`config.mk`:
```
export PLATFORM = asap7
export DESIGN_NAME = frag_tile_iterator
export DESIGN_NICKNAME = d
export VERILOG_FILES = /design/src/rtl/frag_tile_iterator.sv
export SDC_FILE = /design/constraint.sdc
export NUM_CORES = 1
export LEC_CHECK = 0
export CELL_PAD_IN_SITES_DETAIL_PLACEMENT = 0
export CELL_PAD_IN_SITES_GLOBAL_PLACEMENT = 1
export CORE_MARGIN = 0.75
export CORE_UTILIZATION = 45
export CORNER = BC
export CTS_BUF_LIST = BUFx8_ASAP7_75t_R
export CTS_CLUSTER_DIAMETER = 5
export DETAILED_ROUTE_END_ITERATION = 8
export DONT_BUFFER_PORTS = 1
export GPL_ROUTABILITY_DRIVEN = 0
export PLACE_DENSITY = 0.84
export SYNTH_ARGS = -nofsm -noshare
export SYNTH_HDL_FRONTEND = slang
export SYNTH_SLANG_ARGS = --single-unit
```
`constraint.sdc`:
```
# times in ps, capacitances in fF
create_clock -name i_clk -period 699 [get_ports i_clk]
set_input_delay 69.9 -clock i_clk [delete_from_list [all_inputs] [get_ports i_clk]]
set_output_delay 69.9 -clock i_clk [all_outputs]
set_load 1 [all_outputs]
```
`src/rtl/frag_tile_iterator.sv`:
```
// Fragment tile iterator: walks a fixed-point bounding box row by row and
// presents LANES horizontally adjacent fragment positions per beat.
//
// state   | meaning
// S_IDLE  | waiting for a new box (o_us_rfd=1)
// S_RUN   | presenting beats, advancing on each downstream accept
// S_DRAIN | one cycle with outputs cleared before returning to idle
module frag_tile_iterator #(
    parameter int COORD_W    = 16,
    parameter int FRAC_W     = 4,
    parameter int LANES      = 4,
    parameter int SERPENTINE = 0
) (
    input  logic               i_clk,
    input  logic               i_rst,
    input  logic               i_nd,
    output logic               o_us_rfd,
    input  logic [COORD_W-1:0] i_fp_min_x,
    input  logic [COORD_W-1:0] i_fp_max_x,
    input  logic [COORD_W-1:0] i_fp_min_y,
    input  logic [COORD_W-1:0] i_fp_max_y,
    input  logic               i_ds_rfd,
    output logic               o_rdy,
    output logic [COORD_W-1:0] o_fp_x,
    output logic [COORD_W-1:0] o_fp_y,
    output logic [LANES-1:0]   o_lane_mask,
    output logic               o_last
);

    localparam int LOG2L   = $clog2(LANES);
    localparam int STEP_SH = FRAC_W + LOG2L;
    localparam logic [COORD_W:0] PIX = {{COORD_W{1'b0}}, 1'b1} << FRAC_W;

    typedef enum logic [1:0] {S_IDLE, S_RUN, S_DRAIN} state_t;

    state_t             r_state;
    logic [COORD_W-1:0] r_min_x, r_max_x, r_max_y;
    logic [COORD_W-1:0] r_kmax;
    logic [COORD_W-1:0] r_k;
    logic [COORD_W:0]   r_y;
    logic               r_odd;
    logic               r_us_rfd, r_rdy, r_last;
    logic [COORD_W-1:0] r_fp_x, r_fp_y;
    logic [LANES-1:0]   r_mask;

    logic [COORD_W-1:0] w_in_diff, w_in_kmax;
    logic               w_degen;
    logic               w_rev, w_row_end;
    logic [COORD_W-1:0] w_bmin, w_bmax, w_bmaxy, w_bkmax;
    logic [COORD_W-1:0] w_nk;
    logic [COORD_W:0]   w_ny;
    logic               w_nodd, w_nrev;
    logic [COORD_W:0]   w_bx;
    logic [LANES-1:0]   w_mask;
    logic               w_nlast;

    assign w_in_diff = i_fp_max_x - i_fp_min_x;
    assign w_in_kmax = w_in_diff >> STEP_SH;
    assign w_degen   = (i_fp_min_x > i_fp_max_x) || (i_fp_min_y > i_fp_max_y);
    assign w_rev     = (SERPENTINE != 0) && r_odd;
    assign w_row_end = w_rev ? (r_k == '0) : (r_k == r_kmax);

    // Pick the next beat: the first beat of a fresh box in idle, otherwise the
    // successor of the current beat in visit order.
    always_comb begin
        w_bmin  = r_min_x;
        w_bmax  = r_max_x;
        w_bmaxy = r_max_y;
        w_bkmax = r_kmax;
        w_nk    = r_k;
        w_ny    = r_y;
        w_nodd  = r_odd;
        if (r_state == S_IDLE) begin
            w_bmin  = i_fp_min_x;
            w_bmax  = i_fp_max_x;
            w_bmaxy = i_fp_max_y;
            w_bkmax = w_in_kmax;
            w_nk    = '0;
            w_ny    = {1'b0, i_fp_min_y};
            w_nodd  = 1'b0;
        end else if (!w_row_end) begin
            w_nk = w_rev ? (r_k - COORD_W'(1)) : (r_k + COORD_W'(1));
        end else begin
            w_ny   = r_y + PIX;
            w_nodd = ~r_odd;
            w_nk   = ((SERPENTINE != 0) && !r_odd) ? r_kmax : '0;
        end
    end

    // Position, lane mask and last flag of the selected beat, all at COORD_W+1
    // bits so that lanes or rows past the top of the range never wrap.
    always_comb begin
        w_nrev = (SERPENTINE != 0) && w_nodd;
        w_bx   = {1'b0, w_bmin} + ({1'b0, w_nk} << STEP_SH);
        w_mask = '0;
        for (int i = 0; i < LANES; i++) begin
            w_mask[i] = (w_bx + ((COORD_W+1)'(i) << FRAC_W)) <= {1'b0, w_bmax};
        end
        w_nlast = ((w_ny + PIX) > {1'b0, w_bmaxy}) &&
                  (w_nrev ? (w_nk == '0) : (w_nk == w_bkmax));
    end

    // Control FSM with registered handshake and beat outputs.
    always_ff @(posedge i_clk) begin
        if (i_rst) begin
            r_state  <= S_IDLE;
            r_us_rfd <= 1'b1;
            r_rdy    <= 1'b0;
            r_fp_x   <= '0;
            r_fp_y   <= '0;
            r_mask   <= '0;
            r_last   <= 1'b0;
            r_min_x  <= '0;
            r_max_x  <= '0;
            r_max_y  <= '0;
            r_kmax   <= '0;
            r_k      <= '0;
            r_y      <= '0;
            r_odd    <= 1'b0;
        end else begin
            case (r_state)
                S_IDLE: begin
                    if (i_nd) begin
                        r_min_x  <= i_fp_min_x;
                        r_max_x  <= i_fp_max_x;
                        r_max_y  <= i_fp_max_y;
                        r_kmax   <= w_in_kmax;
                        r_us_rfd <= 1'b0;
                        if (w_degen) begin
                            r_state <= S_DRAIN;
                        end else begin
                            r_state <= S_RUN;
                            r_rdy   <= 1'b1;
                            r_fp_x  <= w_bx[COORD_W-1:0];
                            r_fp_y  <= w_ny[COORD_W-1:0];
                            r_mask  <= w_mask;
                            r_last  <= w_nlast;
                            r_k     <= w_nk;
                            r_y     <= w_ny;
                            r_odd   <= w_nodd;
                        end
                    end
                end
                S_RUN: begin
                    if (i_ds_rfd) begin
                        if (r_last) begin
                            r_state <= S_DRAIN;
                            r_rdy   <= 1'b0;
                            r_fp_x  <= '0;
                            r_fp_y  <= '0;
                            r_mask  <= '0;
                            r_last  <= 1'b0;
                        end else begin
                            r_fp_x <= w_bx[COORD_W-1:0];
                            r_fp_y <= w_ny[COORD_W-1:0];
                            r_mask <= w_mask;
                            r_last <= w_nlast;
                            r_k    <= w_nk;
                            r_y    <= w_ny;
                            r_odd  <= w_nodd;
                        end
                    end
                end
                default: begin
                    r_state  <= S_IDLE;
                    r_us_rfd <= 1'b1;
                    r_rdy    <= 1'b0;
                    r_fp_x   <= '0;
                    r_fp_y   <= '0;
                    r_mask   <= '0;
                    r_last   <= 1'b0;
                end
            endcase
        end
    end

    assign o_us_rfd    = r_us_rfd;
    assign o_rdy       = r_rdy;
    assign o_fp_x      = r_fp_x;
    assign o_fp_y      = r_fp_y;
    assign o_lane_mask = r_mask;
    assign o_last      = r_last;

endmodule
```
`asap7_excerpts/config.mk`:
```
# Excerpt of asap7/config.mk
# The design's config.mk overrides what is set with ?=.
export DONT_USE_CELLS          = *x1p*_ASAP7* *xp*_ASAP7*
export DONT_USE_CELLS          += SDF* ICG*
export IO_PLACER_H             ?= M4
export IO_PLACER_V             ?= M5
export PLACE_DENSITY ?= 0.60
export MIN_ROUTING_LAYER       ?= M2
export MIN_CLK_ROUTING_LAYER   ?= M4
export MAX_ROUTING_LAYER       ?= M7
```
`asap7_excerpts/tech.lef`:
```
# Excerpt of asap7/lef/asap7_tech_1x_201209.lef
LAYER M1
  TYPE ROUTING ;
  DIRECTION VERTICAL ;
  PITCH 0.036 ;
  WIDTH 0.018 ;
END M1
LAYER M2
  TYPE ROUTING ;
  DIRECTION HORIZONTAL ;
  WIDTH 0.018 ;
  PITCH 0.045 0.036 ;
END M2
LAYER M3
  TYPE ROUTING ;
  DIRECTION VERTICAL ;
  PITCH 0.036 ;
  WIDTH 0.018 ;
END M3
LAYER M4
  TYPE ROUTING ;
  DIRECTION HORIZONTAL ;
  PITCH 0.048 ;
  WIDTH 0.024 ;
END M4
LAYER M5
  TYPE ROUTING ;
  DIRECTION VERTICAL ;
  PITCH 0.048 ;
  WIDTH 0.024 ;
END M5
LAYER M6
  TYPE ROUTING ;
  DIRECTION HORIZONTAL ;
  PITCH 0.064 ;
  WIDTH 0.032 ;
END M6
LAYER M7
  TYPE ROUTING ;
  DIRECTION VERTICAL ;
  PITCH 0.064 ;
  WIDTH 0.032 ;
  TYPE ROUTING ;
  DIRECTION VERTICAL ;
END M7
# Excerpt of asap7/lef/asap7sc7p5t_28_R_1x_220121a.lef
SITE asap7sc7p5t
  CLASS CORE ;
  SIZE 0.054 BY 0.270 ;
END asap7sc7p5t
```
`asap7_excerpts/setRC.tcl`:
```
# Excerpt of asap7/setRC.tcl
# kohm/um and fF/um, for estimates until the routed wires are extracted.
set_layer_rc -layer M2 -resistance 4.62311E-02 -capacitance 1.84542E-01
set_layer_rc -layer M3 -resistance 3.63251E-02 -capacitance 1.53955E-01
set_layer_rc -layer M4 -resistance 2.03083E-02 -capacitance 1.89434E-01
set_layer_rc -layer M5 -resistance 1.93005E-02 -capacitance 1.71593E-01
set_layer_rc -layer M6 -resistance 1.18619E-02 -capacitance 1.76146E-01
set_layer_rc -layer M7 -resistance 1.25311E-02 -capacitance 1.47030E-01
set_wire_rc -signal -resistance 3.23151E-02 -capacitance 1.73323E-01
set_wire_rc -clock -resistance 5.13971E-02 -capacitance 1.44549E-01
```
`asap7_excerpts/cells.lib`:
```
/* Parts of the Liberty data used for synthesis and timing (excerpt, values as in the source).
   Cells: for some kinds of gate, the type with the most total area after synthesis (run 1). It also
   covers part of the worst setup path after synthesis (run 1). Delay tables are given for some arcs
   of that path, cut to the rows and columns near its slews and loads. Where several tables fit an
   arc's edges, the slowest sets its delay; tables that set no delay on this path are left out.
   Further tables are examples, with their first few index points only. All files have the units and
   conditions of the first. Other cells, attributes and tables are omitted. */
/* asap7/lib/NLDM/asap7sc7p5t_AO_RVT_FF_nldm_211120.lib.gz */
library (asap7sc7p5t_AO_RVT_FF_nldm_211120) {
  delay_model : table_lookup;
  capacitive_load_unit (1,ff);
  leakage_power_unit : "1pW";
  time_unit : "1ps";
  voltage_unit : "1V";
  input_threshold_pct_fall : 50;
  input_threshold_pct_rise : 50;
  nom_temperature : 0;
  nom_voltage : 0.77;
  output_threshold_pct_fall : 50;
  output_threshold_pct_rise : 50;
  slew_lower_threshold_pct_fall : 10;
  slew_lower_threshold_pct_rise : 10;
  slew_upper_threshold_pct_fall : 90;
  slew_upper_threshold_pct_rise : 90;
  operating_conditions (PVT_0P77V_0C) {
    process : 1;
    temperature : 0;
    voltage : 0.77;
  }
  lu_table_template (delay_template_7x7_x1) {
    variable_1 : input_net_transition;
    variable_2 : total_output_net_capacitance;
  }
  cell (AO21x1_ASAP7_75t_R) {
    area : 0.08748;
    leakage_power () {
      value : 82.0151;
    }
    pin (Y) {
      direction : output;
      function : "(A1 * A2) + (B)";
    }
    pin (A1) {
      direction : input;
      capacitance : 0.620008;
      rise_capacitance : 0.620008;
      fall_capacitance : 0.611597;
    }
    pin (A2) {
      direction : input;
      capacitance : 0.634173;
      rise_capacitance : 0.634173;
      fall_capacitance : 0.634001;
    }
    pin (B) {
      direction : input;
      capacitance : 0.634463;
      rise_capacitance : 0.626818;
      fall_capacitance : 0.634463;
    }
  }
  cell (AOI21x1_ASAP7_75t_R) {
    area : 0.11664;
    pin (Y) {
      direction : output;
      function : "(!A1 * !B) + (!A2 * !B)";
      timing () {
        related_pin : "A2";
        timing_sense : negative_unate;
        timing_type : combinational;
        cell_rise (delay_template_7x7_x1) {
          index_1 ("10, 20, 40");
          index_2 ("0.36, 0.72, 1.44");
          values ( \
            "7.76555, 8.77546, 10.6628", \
            "9.39493, 10.5845, 12.7651", \
            "11.7534, 13.1869, 15.8286" \
          );
        }
      }
    }
    pin (A1) {
      direction : input;
      capacitance : 1.23979;
      rise_capacitance : 1.22328;
      fall_capacitance : 1.23979;
    }
    pin (A2) {
      direction : input;
      capacitance : 1.08977;
      rise_capacitance : 1.08884;
      fall_capacitance : 1.08977;
    }
    pin (B) {
      direction : input;
      capacitance : 1.24162;
      rise_capacitance : 1.24162;
      fall_capacitance : 1.23913;
    }
  }
}
/* asap7/lib/NLDM/asap7sc7p5t_OA_RVT_FF_nldm_211120.lib.gz */
library (asap7sc7p5t_OA_RVT_FF_nldm_211120) {
  lu_table_template (delay_template_7x7_x1) {
    variable_1 : input_net_transition;
    variable_2 : total_output_net_capacitance;
  }
  cell (OA211x2_ASAP7_75t_R) {
    area : 0.11664;
    leakage_power () {
      value : 109.87;
    }
    pin (Y) {
      direction : output;
      function : "(A1 * B * C) + (A2 * B * C)";
    }
    pin (A1) {
      direction : input;
      capacitance : 0.541166;
      rise_capacitance : 0.536639;
      fall_capacitance : 0.541166;
    }
    pin (A2) {
      direction : input;
      capacitance : 0.570419;
      rise_capacitance : 0.570067;
      fall_capacitance : 0.570419;
    }
    pin (B) {
      direction : input;
      capacitance : 0.437017;
      rise_capacitance : 0.437017;
      fall_capacitance : 0.430291;
    }
    pin (C) {
      direction : input;
      capacitance : 0.447261;
      rise_capacitance : 0.447261;
      fall_capacitance : 0.439142;
    }
  }
  cell (OA21x2_ASAP7_75t_R) {
    area : 0.10206;
    pin (Y) {
      direction : output;
      function : "(A1 * B) + (A2 * B)";
      timing () {
        related_pin : "B";
        timing_sense : positive_unate;
        timing_type : combinational;
        when : "(A1 * A2)";
        cell_fall (delay_template_7x7_x1) {
          index_1 ("5, 10");
          index_2 ("1.44, 2.88");
          values ( \
            "12.4677, 14.5516", \
            "14.1352, 16.1933" \
          );
        }
      }
    }
    pin (A1) {
      direction : input;
      capacitance : 0.618357;
      rise_capacitance : 0.61012;
      fall_capacitance : 0.618357;
    }
    pin (A2) {
      direction : input;
      capacitance : 0.64849;
      rise_capacitance : 0.64849;
      fall_capacitance : 0.648421;
    }
    pin (B) {
      direction : input;
      capacitance : 0.636321;
      rise_capacitance : 0.636321;
      fall_capacitance : 0.629252;
    }
  }
}
/* asap7/lib/NLDM/asap7sc7p5t_SIMPLE_RVT_FF_nldm_211120.lib.gz */
library (asap7sc7p5t_SIMPLE_RVT_FF_nldm_250407) {
  lu_table_template (delay_template_7x7) {
    variable_1 : input_net_transition;
    variable_2 : total_output_net_capacitance;
  }
  cell (AND4x1_ASAP7_75t_R) {
    area : 0.10206;
    pin (Y) {
      direction : output;
      function : "(A * B * C * D)";
      timing () {
        related_pin : "B";
        timing_sense : positive_unate;
        timing_type : combinational;
        cell_fall (delay_template_7x7) {
          index_1 ("10, 20");
          index_2 ("0.72, 1.44");
          values ( \
            "12.6618, 14.5908", \
            "15.3836, 17.3641" \
          );
        }
      }
    }
    pin (A) {
      direction : input;
      capacitance : 0.65759;
      rise_capacitance : 0.656388;
      fall_capacitance : 0.65759;
    }
    pin (B) {
      direction : input;
      capacitance : 0.613859;
      rise_capacitance : 0.613859;
      fall_capacitance : 0.603316;
    }
    pin (C) {
      direction : input;
      capacitance : 0.612111;
      rise_capacitance : 0.612111;
      fall_capacitance : 0.600632;
    }
    pin (D) {
      direction : input;
      capacitance : 0.630056;
      rise_capacitance : 0.630056;
      fall_capacitance : 0.617848;
    }
  }
  cell (MAJx2_ASAP7_75t_R) {
    area : 0.13122;
    pin (Y) {
      direction : output;
      function : "(A * B) + (A * C) + (B * C)";
      timing () {
        related_pin : "C";
        timing_sense : positive_unate;
        timing_type : combinational;
        when : "(!A * B)";
        cell_fall (delay_template_7x7) {
          index_1 ("10, 20, 40");
          index_2 ("1.44, 2.88, 5.76");
          values ( \
            "20.8327, 23.3755, 27.5774", \
            "23.2751, 25.8125, 30.0167", \
            "27.2151, 29.8201, 34.1" \
          );
        }
      }
    }
    pin (A) {
      direction : input;
      capacitance : 0.660089;
      rise_capacitance : 0.660089;
      fall_capacitance : 0.659783;
    }
    pin (B) {
      direction : input;
      capacitance : 1.2507;
      rise_capacitance : 1.23965;
      fall_capacitance : 1.2507;
    }
    pin (C) {
      direction : input;
      capacitance : 1.07706;
      rise_capacitance : 1.07451;
      fall_capacitance : 1.07706;
    }
  }
  cell (NAND2x1_ASAP7_75t_R) {
    area : 0.08748;
    cell_leakage_power : 73.0228;
    leakage_power () {
      value : 73.0228;
    }
    pin (Y) {
      direction : output;
      function : "(!A) + (!B)";
    }
    pin (A) {
      direction : input;
      capacitance : 1.07898;
      rise_capacitance : 1.07898;
      fall_capacitance : 1.04531;
    }
    pin (B) {
      direction : input;
      capacitance : 1.08055;
      rise_capacitance : 1.07894;
      fall_capacitance : 1.08055;
    }
  }
  cell (OR3x1_ASAP7_75t_R) {
    area : 0.08748;
    pin (Y) {
      direction : output;
      function : "(A) + (B) + (C)";
      timing () {
        related_pin : "B";
        timing_sense : positive_unate;
        timing_type : combinational;
        cell_fall (delay_template_7x7) {
          index_1 ("5, 10");
          index_2 ("0.72, 1.44");
          values ( \
            "19.2169, 21.7814", \
            "20.2748, 22.8326" \
          );
        }
      }
    }
    pin (A) {
      direction : input;
      capacitance : 0.653695;
      rise_capacitance : 0.653695;
      fall_capacitance : 0.652467;
    }
    pin (B) {
      direction : input;
      capacitance : 0.613187;
      rise_capacitance : 0.60146;
      fall_capacitance : 0.613187;
    }
    pin (C) {
      direction : input;
      capacitance : 0.646268;
      rise_capacitance : 0.633163;
      fall_capacitance : 0.646268;
    }
  }
  cell (XNOR2x2_ASAP7_75t_R) {
    area : 0.16038;
    cell_leakage_power : 154.365;
    leakage_power () {
      value : 154.365;
    }
    pin (Y) {
      direction : output;
      function : "(A * B) + (!A * !B)";
      timing () {
        related_pin : "B";
        timing_sense : negative_unate;
        timing_type : combinational;
        when : "!A";
        cell_fall (delay_template_7x7) {
          index_1 ("20, 40, 80");
          index_2 ("1.44, 2.88, 5.76");
          values ( \
            "27.6704, 30.2613, 34.5213", \
            "30.3133, 32.8804, 37.1038", \
            "34.0129, 36.5606, 40.8017" \
          );
        }
      }
    }
    pin (A) {
      direction : input;
      capacitance : 1.08224;
      rise_capacitance : 1.07583;
      fall_capacitance : 1.08224;
    }
    pin (B) {
      direction : input;
      capacitance : 1.01434;
      rise_capacitance : 1.01434;
      fall_capacitance : 0.918217;
    }
  }
}
/* asap7/lib/NLDM/asap7sc7p5t_SEQ_RVT_FF_nldm_220123.lib */
library (asap7sc7p5t_SEQ_RVT_FF_nldm_220123) {
  power_lut_template (passive_power_template_7x1) {
    variable_1 : input_transition_time;
  }
  cell (DFFHQNx1_ASAP7_75t_R) {
    area : 0.2916;
    leakage_power () {
      value : 150.698;
    }
    pin (QN) {
      direction : output;
      function : "IQN";
    }
    pin (CLK) {
      direction : input;
      capacitance : 0.52201;
      rise_capacitance : 0.517449;
      fall_capacitance : 0.52201;
      internal_power () {
        when : "(!D * !QN)";
        fall_power (passive_power_template_7x1) {
          index_1 ("5, 10");
          values ( \
            "0.729938, 0.724046" \
          );
        }
      }
    }
    pin (D) {
      direction : input;
      capacitance : 0.62135;
      rise_capacitance : 0.62135;
      fall_capacitance : 0.619256;
    }
    ff (IQN,IQNN) {
      clocked_on : "CLK";
      next_state : "!D";
    }
  }
}
```
# Cells and area after synthesis (run 1), for the excerpt's cell types
[synth_cell_usage] lib_cell="DFFHQNx1" n=132 area_um2=38.491
[synth_cell_usage] lib_cell="XNOR2x2" n=99 area_um2=15.878
[synth_cell_usage] lib_cell="NAND2x1" n=171 area_um2=14.959
[synth_cell_usage] lib_cell="OA211x2" n=92 area_um2=10.731
[synth_cell_usage] lib_cell="OA21x2" n=101 area_um2=10.308
[synth_cell_usage] lib_cell="AO21x1" n=95 area_um2=8.311
[synth_cell_usage] lib_cell="AOI21x1" n=36 area_um2=4.199
[synth_cell_usage] lib_cell="OR3x1" n=47 area_um2=4.112
[synth_cell_usage] lib_cell="MAJx2" n=28 area_um2=3.674
[synth_cell_usage] lib_cell="AND4x1" n=13 area_um2=1.327
[synth_cell_usage] lib_cell="other types (37)" n=694 area_um2=66.558
[synth_cell_usage] lib_cell="all cells" n=1508 area_um2=178.547

# Cell delays on the worst setup path before layout (run 1)
# No wires, ideal clock.
[synth_path_start] path_kind="register to register" launch_clock_arrival_ps=0.0
[synth_arcs] lib_cell="DFFHQNx1" pins="CLK -> QN" edge_in_out="rise -> rise" input_slew_ps=0.0 fanout=6 load_fF=5.05 arc_delay_ps=47.9
[synth_arcs] lib_cell="XNOR2x2" pins="B -> Y" edge_in_out="rise -> fall" input_slew_ps=38.0 fanout=2 load_fF=1.66 arc_delay_ps=30.4
[synth_arcs] lib_cell="AND2x2" pins="B -> Y" edge_in_out="fall -> fall" input_slew_ps=9.6 fanout=6 load_fF=3.88 arc_delay_ps=19.0
[synth_arcs] lib_cell="AND4x1" pins="B -> Y" edge_in_out="fall -> fall" input_slew_ps=13.1 fanout=1 load_fF=1.33 arc_delay_ps=15.1
[synth_arcs] lib_cell="BUFx6f" pins="A -> Y" edge_in_out="fall -> fall" input_slew_ps=9.3 fanout=10 load_fF=6.70 arc_delay_ps=15.2
[synth_arcs] lib_cell="OR4x1" pins="D -> Y" edge_in_out="fall -> fall" input_slew_ps=9.1 fanout=1 load_fF=1.33 arc_delay_ps=28.6
[synth_arcs] lib_cell="BUFx6f" pins="A -> Y" edge_in_out="fall -> fall" input_slew_ps=13.2 fanout=9 load_fF=5.91 arc_delay_ps=16.0
[synth_arcs] lib_cell="INVx1" pins="A -> Y" edge_in_out="fall -> rise" input_slew_ps=8.6 fanout=4 load_fF=3.57 arc_delay_ps=13.9
[synth_arcs] lib_cell="FAx1" pins="CI -> SN" edge_in_out="rise -> fall" input_slew_ps=23.1 fanout=5 load_fF=4.27 arc_delay_ps=76.2
[synth_arcs] lib_cell="INVx1" pins="A -> Y" edge_in_out="fall -> rise" input_slew_ps=64.2 fanout=7 load_fF=6.52 arc_delay_ps=39.3
[synth_arcs] lib_cell="XNOR2x2" pins="A -> Y" edge_in_out="rise -> fall" input_slew_ps=51.6 fanout=3 load_fF=1.82 arc_delay_ps=33.4
[synth_arcs] lib_cell="OR4x1" pins="D -> Y" edge_in_out="fall -> fall" input_slew_ps=10.4 fanout=1 load_fF=0.63 arc_delay_ps=26.0
[synth_arcs] lib_cell="OA21x2" pins="B -> Y" edge_in_out="fall -> fall" input_slew_ps=9.6 fanout=1 load_fF=0.65 arc_delay_ps=12.9
[synth_arcs] lib_cell="OA21x2" pins="A2 -> Y" edge_in_out="fall -> fall" input_slew_ps=6.3 fanout=2 load_fF=1.29 arc_delay_ps=17.0
[synth_arcs] lib_cell="OR3x1" pins="C -> Y" edge_in_out="fall -> fall" input_slew_ps=7.7 fanout=1 load_fF=0.63 arc_delay_ps=19.9
[synth_arcs] lib_cell="OR4x1" pins="D -> Y" edge_in_out="fall -> fall" input_slew_ps=8.3 fanout=1 load_fF=0.65 arc_delay_ps=25.7
[synth_arcs] lib_cell="OR3x1" pins="C -> Y" edge_in_out="fall -> fall" input_slew_ps=9.5 fanout=1 load_fF=1.08 arc_delay_ps=21.8
[synth_arcs] lib_cell="MAJx2" pins="C -> Y" edge_in_out="fall -> fall" input_slew_ps=10.4 fanout=1 load_fF=0.44 arc_delay_ps=19.2
[synth_arcs] lib_cell="OA211x2" pins="C -> Y" edge_in_out="fall -> fall" input_slew_ps=6.3 fanout=1 load_fF=0.61 arc_delay_ps=25.9
[synth_arcs] lib_cell="OR3x1" pins="B -> Y" edge_in_out="fall -> fall" input_slew_ps=9.2 fanout=1 load_fF=1.09 arc_delay_ps=21.4
[synth_arcs] lib_cell="AOI21x1" pins="A2 -> Y" edge_in_out="fall -> rise" input_slew_ps=10.5 fanout=1 load_fF=0.62 arc_delay_ps=8.6
[synth_path_end] arrival_ps=533.4 required_ps=685.1 setup_slack_ps=151.6

==> flow_summary.yaml, run 1 <==
synth:
  synth-seq-area-share_pct: 21.6
  synthDominantCellAreaShare_pct: 21.6
  synthesis.yosys.warnings: 1
  synth_largest_area_cell: "DFFHQNx1_ASAP7_75t_R"
  asyncSetResetFlopFracSynth_pct: 0
  synth.ff_latch_count: 132
  syn_inst_count: 1508
  avgSynthCellArea_um2: 0.118
  mappedNetlistArea_um2: 179
  synth_top_flop_cell: "DFFHQNx1_ASAP7_75t_R"
  net_count_after_synthesis: 1577
  post_synth_main_area_contributors: "DFFHQNx1_ASAP7_75t_R, XNOR2x2_ASAP7_75t_R, NAND2x1_ASAP7_75t_R"
  yosysUniqueCellTypes: 47
timing:
  rsz0062_at_grt: "no"
  fin_setup_tns_ps: 0
  finalWorstPathRequiredPeriod_ps: 609
  drv_slew: 0
  period_share_pct: 87.1
  final.setup_skew_ps: 5.30
  tightestPinTransition_ps: 287
  maxSlewHeadroom_pct: 10.4
  hold_viol_final: 0
  timing.final.setup_violations: 0
  highest_attainable_clock_frequency_mhz: 1640
hold_path:
  min-delay-path-class: "input pin to flop"
  min-delay-start: "i_rst"
  timing.hold.worst_endpoint: "o_lane_mask[2]"
  min_path_cells: 1
final_layout:
  design.final.nets: 1515
  multiInputGateArea_um2: 126
  n_antenna_cell: 0
  final.fill_count: 2002
  area_delta_synth_final_pct: 2.13
  final-seq-area_um2: 38.5
  final_layout_size_suffix_gt1_share_pct: 36.5
power:
  power_uw: 1380
  switching_power_uw: 550
  p_leak_uw: 0.120
  ir_worst_vdd_uv: 1960
  power_density_mw_per_mm2: 7570
  clockPowerShare_pct: 20.3
  cellInternalPower_uw: 831
  seqPwrFrac_pct: 26.7
  p_sw_share_pct: 39.8
  power_frac_comb_pct: 53.0
critical_path:
  path_class: "flop to flop"
  sort_of_element_at_the_end_of_the_critical_path: "flop"
  regToRegSetupSlack_ps: 90
  worstReg2RegStart: "r_k[0]"
  crit_required_ps: 738
  worst-endpoint-arrival_ps: 648
  critical_path.max_fanout: 12
  worst_r2r_path_depth: 17
  start_kind: "flop"
  regToRegEndpoint: "o_lane_mask[2]"
clocking:
  numCtsBuffers: 17
  cts_sinks: 132
  clock_tree_from_tritoncts: "done"
  worst_skew_pair.late_latency_ps: 52
  clk_path_buf_depth: 2
  htree_levels: 4
  cts.repair.resized: 0
  clkTransAtPathRegs_ps: 15
  ctsHoldBuffers: 0
  clockRootBuffer: "BUFx8_ASAP7_75t_R"
  postCtsSetupBuffers: 0
route:
  drt_first_pass_iters: 4
  detail-route-antenna-nets: 0
  wl_per_cell_um: 2.68
  detail_route.vias_per_cell: 8.36
  dr_total_vias: 13400
  first_iter_violations: 292
  finalWirelength_um: 4300
  route.detailed.drc: 0
floorplan:
  initial_core_utilization_pct: 45.6
  die-area_um2: 459
  fp-row-count: 73
  die_w_um: 21.4
  io_pins: 107
  die-height_um: 21.4
  placeableCoreArea_um2: 392
grt:
  grt_max_degree: 88
  vias_in_the_first_global_route: 11900
  grt_pass1_wl_um: 6540
  global_route.usage.total_pct: 11.3
  grt_overflow: 0
place:
  count_of_port_buffers_added_during_placement: 0
  detailedPlacementHpwl_um: 3230
outcome:
  run_status: "finished clean"
flow_run:
  cap_violations: 0
-- cells by family (layout without fill, tap and decap cells) --
family,count (synthesis),count (layout),share of synthesized area (%)
AOI/OAI and AO/OA,445,445,29.3
xor gates and xnor gates,125,125,11.3
adders and majority gates,29,29,2.17
buffers and inverters,239,190,7.68
DFF,132,132,21.6
and+or+nand+nor,538,538,28.0
-- per-layer routing --
metal / track usage (%) / vias up / part of all wire, % / routed length, um
M4: 3.78 / 97 / 11 / 471
M2: 24.7 / 7401 / 36 / 1540
M1: - / 5132 / - / -
M7: 0 / - / 0 / 0
M3: 23.4 / 786 / 50 / 2150
M6: 0 / 0 / 0 / 0
M5: 3.06 / 0 / 3.2 / 139
-- worst max-delay path by stage --
| stage | start | end | slack (ps) | depth (start not counted) |
|---|---|---|---|---|
| 3_3_place_gp | r_k[0] | o_lane_mask[2] | 107 | 17 |
| 6_report | r_k[0] | o_lane_mask[2] | 90 | 17 |
| 3_5_place_dp | r_k[0] | o_lane_mask[2] | 99 | 17 |
| 2_1_floorplan | r_k[4] | o_lane_mask[2] | 152 | 20 |
| 4_1_cts | r_k[0] | o_lane_mask[2] | 96 | 17 |
| 5_1_grt | r_k[0] | o_lane_mask[2] | 76 | 17 |
-- power groups by stage --
stage	Combinational, uW	Sequential (uW)	Clock (uW)
floorplan	675	372	0
global placement	721	378	0
detailed placement	724	378	0
CTS	726	369	283
global route	758	371	293
finish	732	369	280
-- synth_stat cells, types with 9 or more instances --
| master | n |
|---|---|
| AND2x2_ASAP7_75t_R | 74 |
| AND3x1_ASAP7_75t_R | 51 |
| AND4x1_ASAP7_75t_R | 13 |
| AND5x1_ASAP7_75t_R | 10 |
| AO21x1_ASAP7_75t_R | 95 |
| AO221x1_ASAP7_75t_R | 13 |
| AO22x1_ASAP7_75t_R | 11 |
| AO32x1_ASAP7_75t_R | 9 |
| AOI21x1_ASAP7_75t_R | 36 |
| AOI22x1_ASAP7_75t_R | 15 |
| BUFx2_ASAP7_75t_R | 74 |
| DFFHQNx1_ASAP7_75t_R | 132 |
| INVx1_ASAP7_75t_R | 149 |
| MAJx2_ASAP7_75t_R | 28 |
| NAND2x1_ASAP7_75t_R | 171 |
| NOR2x1_ASAP7_75t_R | 73 |
| NOR3x1_ASAP7_75t_R | 10 |
| OA211x2_ASAP7_75t_R | 92 |
| OA21x2_ASAP7_75t_R | 101 |
| OAI21x1_ASAP7_75t_R | 17 |
| OAI22x1_ASAP7_75t_R | 15 |
| OR2x2_ASAP7_75t_R | 39 |
| OR3x1_ASAP7_75t_R | 47 |
| OR4x1_ASAP7_75t_R | 27 |
| OR5x1_ASAP7_75t_R | 12 |
| XNOR2x2_ASAP7_75t_R | 99 |
| XOR2x2_ASAP7_75t_R | 19 |
-- worst max-delay path: stages, from the launching register on --
cell,delay [ps]
DFFHQNx1_ASAP7_75t_R,68
XNOR2x2_ASAP7_75t_R,36
AND3x1_ASAP7_75t_R,16
AND4x1_ASAP7_75t_R,15
OR4x1_ASAP7_75t_R,45
INVx1_ASAP7_75t_R,27
FAx1_ASAP7_75t_R,90
INVx1_ASAP7_75t_R,52
NAND2x1_ASAP7_75t_R,18
OR4x2_ASAP7_75t_R,43
XNOR2x1_ASAP7_75t_R,23
AO32x1_ASAP7_75t_R,27
OR4x1_ASAP7_75t_R,31
OR3x1_ASAP7_75t_R,23
MAJx2_ASAP7_75t_R,20
OA211x2_ASAP7_75t_R,26
OR3x1_ASAP7_75t_R,22
AOI21x1_ASAP7_75t_R,10
-- sequential cells by signal, summed over array words and instances, names as in the netlist --
signal / count
o_fp_y: 16
o_us_rfd: 1
o_lane_mask: 4
r_max_x: 16
r_state: 2
o_last: 1
r_k: 16
o_fp_x: 16
r_min_x: 16
r_y: 17
r_kmax: 10
r_max_y: 16
o_rdy: 1
-- stage by stage --
stage | cells | utilization, % | hold slack, ps | worst slack, ps | instance area (um^2)
after floorplan | 1508 | - | 43.3 | 152 | 179
after global placement | 1573 | 45.1 | 46.0 | 107 | 177
after detailed placement | 1573 | 45.1 | 46.5 | 99.2 | 177
after CTS | 1605 | 46.6 | 21.8 | 95.8 | 182
after global routing | 1605 | 46.6 | 19.6 | 75.5 | 182
final | 1605 | 46.6 | 22.1 | 90.3 | 182
-- cells in the final DEF, fill, tap and decap left out, drive strengths merged, types with 28 or more instances in the layout --
master,Yosys,layout
AND2,74,74
OA21,101,101
OA211,92,92
XNOR2,103,103
OR4,29,29
NOR2,73,73
AND3,52,52
OR2,39,39
INV,149,159
NAND2,171,171
OR3,47,47
DFFHQN,132,132
MAJ,28,28
AO21,95,95
AOI21,36,36
-- layout make-up --
| type | count | area share, % |
|---|---|---|
| Timing Repair Buffer | 9 | 0.464 |
| Clock buffer | 17 | 1.63 |
| Sequential cell | 132 | 21.1 |
| Multi-Input combinational cell | 1137 | 69.3 |
| Tap cell | 146 | 2.33 |
| Inverter | 149 | 3.58 |
| Clock inverter | 15 | 1.54 |
No activity file was read; power rests on OpenSTA's default activity.
==> inputs of run 2 (changes only) <==
--- a/config.mk
+++ b/config.mk
@@ -7,2 +7,3 @@
 export LEC_CHECK = 0
+export ABC_AREA = 1
 export CELL_PAD_IN_SITES_DETAIL_PLACEMENT = 0
@@ -17,3 +18,3 @@
 export GPL_ROUTABILITY_DRIVEN = 0
-export PLACE_DENSITY = 0.84
+export PLACE_DENSITY = 0.88
 export SYNTH_ARGS = -nofsm -noshare
==> constraint.sdc (replaced) <==
# times in ps, capacitances in fF
create_clock -name i_clk -period 553 [get_ports i_clk]
set_input_delay 0 -clock i_clk [delete_from_list [all_inputs] [get_ports i_clk]]
set_output_delay 0 -clock i_clk [all_outputs]
set_load 1 [all_outputs]
==> run 2 against run 1 <==
  * Area after synthesis increased by 4.5%
  * Count of clock-buffer cells in the layout increased by 3
  * The flow now finishes with violations (negative hold slack)
  * Sequential share of layout area decreased by 2.7 points
  * Synthesized cell count increased by 10%
  * Worst setup slack got worse by 42 ps
  * Critical path type unchanged
  * Utilization increased by 4.3 points
  * Sequential cell count unchanged
==> flow_summary.yaml, run 2 <==
clocking:
  cts_sinks: 132
  numCtsBuffers: 17
  clk_path_buf_depth: 2
  clockRootBuffer: "BUFx8_ASAP7_75t_R"
  postCtsSetupBuffers: 0
  clkTransAtPathRegs_ps: 14
  worst_skew_pair.late_latency_ps: 53
  clock_tree_from_tritoncts: "done"
  htree_levels: 4
floorplan:
  die-area_um2: 478
  placeableCoreArea_um2: 411
  die_w_um: 21.9
  die-height_um: 21.9
  io_pins: 107
  fp-row-count: 75
  initial_core_utilization_pct: 45.4
flow_run:
  cap_violations: 0
final_layout:
  final_cell_area_um2: 209
  final_cell_count_no_fill: 2036
  utilization_pct: 50.9
  n_antenna_cell: 0
  final_layout_size_suffix_gt1_share_pct: 29.8
  layout.cells.most_common_list: "BUFx2_ASAP7_75t_R, INVx1_ASAP7_75t_R, NAND2x1_ASAP7_75t_R"
  design.final.nets: 1942
  area_delta_synth_final_pct: 12.1
  largest_register_ffs: 17
  max_flop_register: "r_y"
  layout.cells.most_common: "BUFx2_ASAP7_75t_R"
  final.fill_count: 2096
route:
  wl_per_cell_um: 2.14
  m4_length_um: 452
  routed-wl-m3_um: 2140
  finalWirelength_um: 4350
  route.detailed.drc: 0
  dr_total_vias: 14700
  first_iter_violations: 186
  detail_route.vias_per_cell: 7.22
  m2Wirelength_um: 1650
  dr.max_layer_used: "M5"
  detail-route-antenna-nets: 0
  drt_first_pass_iters: 4
synth:
  synth_largest_area_cell: "DFFHQNx1_ASAP7_75t_R"
  mappedNetlistArea_um2: 187
  synth_most_common_cell: "INVx1_ASAP7_75t_R"
  net_count_after_synthesis: 1734
  avgSynthCellArea_um2: 0.112
  asyncSetResetFlopFracSynth_pct: 0
  post_synth_main_area_contributors: "DFFHQNx1_ASAP7_75t_R, AOI21x1_ASAP7_75t_R, NAND2x1_ASAP7_75t_R"
  synthTopCellsByCount: "INVx1_ASAP7_75t_R, NAND2x1_ASAP7_75t_R, NOR2x1_ASAP7_75t_R"
  syn_inst_count: 1665
  synth.ff_latch_count: 132
  synth-seq-area-share_pct: 20.6
  yosysUniqueCellTypes: 42
  synth_top_flop_cell: "DFFHQNx1_ASAP7_75t_R"
  synthesis.yosys.warnings: 1
  synthDominantCellAreaShare_pct: 20.6
place:
  placed_area_um2: 186
  count_of_port_buffers_added_during_placement: 0
  detailedPlacementHpwl_um: 3050
  cell_count_after_placement: 1753
power:
  power_density_mw_per_mm2: 16600
  p_leak_uw: 0.127
  power_uw: 3460
  ir_worst_vdd_uv: 4660
timing:
  period_share_pct: 91.3
  timing.final.setup_violations: 0
  fin_setup_tns_ps: 0
  minimum_hold_slack_ps: -1.45
  highest_attainable_clock_frequency_mhz: 1980
  final.setup_skew_ps: 6.37
  maxSlewHeadroom_pct: 28.2
  hold_viol_final: 1
  rsz0062_at_grt: "no"
  finalWorstPathRequiredPeriod_ps: 505
  tightestPinTransition_ps: 230
  drv_slew: 0
grt:
  vias_in_the_first_global_route: 13600
  grt_max_degree: 91
  global_route.usage.total_pct: 11.1
  grt_overflow: 0
  grt_pass1_wl_um: 6850
hold_path:
  min-delay-path-class: "input pin to flop"
outcome:
  run_status: "finished, violations left"
  failing_checks: "negative hold slack"
critical_path:
  critical_path.max_fanout: 9
  worst-endpoint-arrival_ps: 539
  start_kind: "flop"
  sort_of_element_at_the_end_of_the_critical_path: "flop"
  crit_required_ps: 587
  path_class: "flop to flop"
-- run 2: metal layers --
metal | up-vias | track usage (%)
M6 | 0 | 0
M2 | 7927 | 26.1
M4 | 112 | 2.51
M1 | 5787 | -
M5 | 0 | 2.32
M3 | 868 | 23.1
M7 | - | 0
-- run 2: cell families after synthesis --
group,count (synthesis),synth area share [%]
DFF,132,20.6
buffers and inverters,326,9.11
AOI/OAI and AO/OA,507,29.3
xor gates and xnor gates,113,9.79
and+or+nand+nor,571,30.0
adders and majority gates,16,1.16
-- run 2: layout make-up --
class | instances | area (um^2) | share of cell area [%]
Multi-Input combinational cell | 1207 | 131 | 62.7
Timing Repair Buffer | 264 | 19.6 | 9.37
Clock buffer | 20 | 3.50 | 1.67
Tap cell | 150 | 4.37 | 2.09
Inverter | 251 | 11.0 | 5.28
Clock inverter | 12 | 0.977 | 0.467
Sequential cell | 132 | 38.5 | 18.4
-- run 2: critical path: stages (launching register included) --
cell and delay, ps:
DFFHQNx1_ASAP7_75t_R 64, XOR2x1_ASAP7_75t_R 25, NOR2x1_ASAP7_75t_R 13, NAND2x1_ASAP7_75t_R 14, NOR2x2_ASAP7_75t_R 16, NAND2x2_ASAP7_75t_R 22, NAND2x2_ASAP7_75t_R 19, NOR2x1_ASAP7_75t_R 25
FAx1_ASAP7_75t_R 30, INVx1_ASAP7_75t_R 23, OAI21x1_ASAP7_75t_R 17, AOI21x1_ASAP7_75t_R 18, AOI21x1_ASAP7_75t_R 13, XOR2x2_ASAP7_75t_R 38, INVx2_ASAP7_75t_R 26, NAND3x1_ASAP7_75t_R 31
INVx2_ASAP7_75t_R 8, NAND2x1_ASAP7_75t_R 12, NOR2x1_ASAP7_75t_R 16, OAI21x1_ASAP7_75t_R 10, OAI21x1_ASAP7_75t_R 14, AOI21x1_ASAP7_75t_R 12, NAND2x1_ASAP7_75t_R 8, AOI21x1_ASAP7_75t_R 9
-- run 2: final timing paths --
| kind | from | end | slack (ps) | depth (start not counted) |
|---|---|---|---|---|
| setup / recovery | r_k[0] | o_lane_mask[3] | 48 | 23 |
| hold / removal | i_rst | o_fp_y[0] | -1 | 3 |
| setup reg to reg | r_k[0] | o_lane_mask[3] | 48 | 23 |
| hold reg to reg | r_max_x[13] | r_max_x[13] | 38 | 1 |
-- run 2: repair_timing --
item                       4_1_cts  5_1_grt
hold endpoints to repair       111        0
hold buffers                   251        0
setup endpoints to repair        0        0
-- run 2: per-stage QoR --
stage                     hold WS (ps)  setup WS, ps
final                            -1.45          48.1
after global routing             0.648          28.6
after CTS                       0.0219          53.0
after detailed placement          2.16          56.4
after global placement           0.301          64.6
after floorplan                   1.53          86.6
-- run 2: power breakdown --
part	total (uW)	switching (uW)	internal (uW)
clock network	337	162	175
logic	2490	1470	1020
registers	641	99.3	542
total	3460	1730	1740
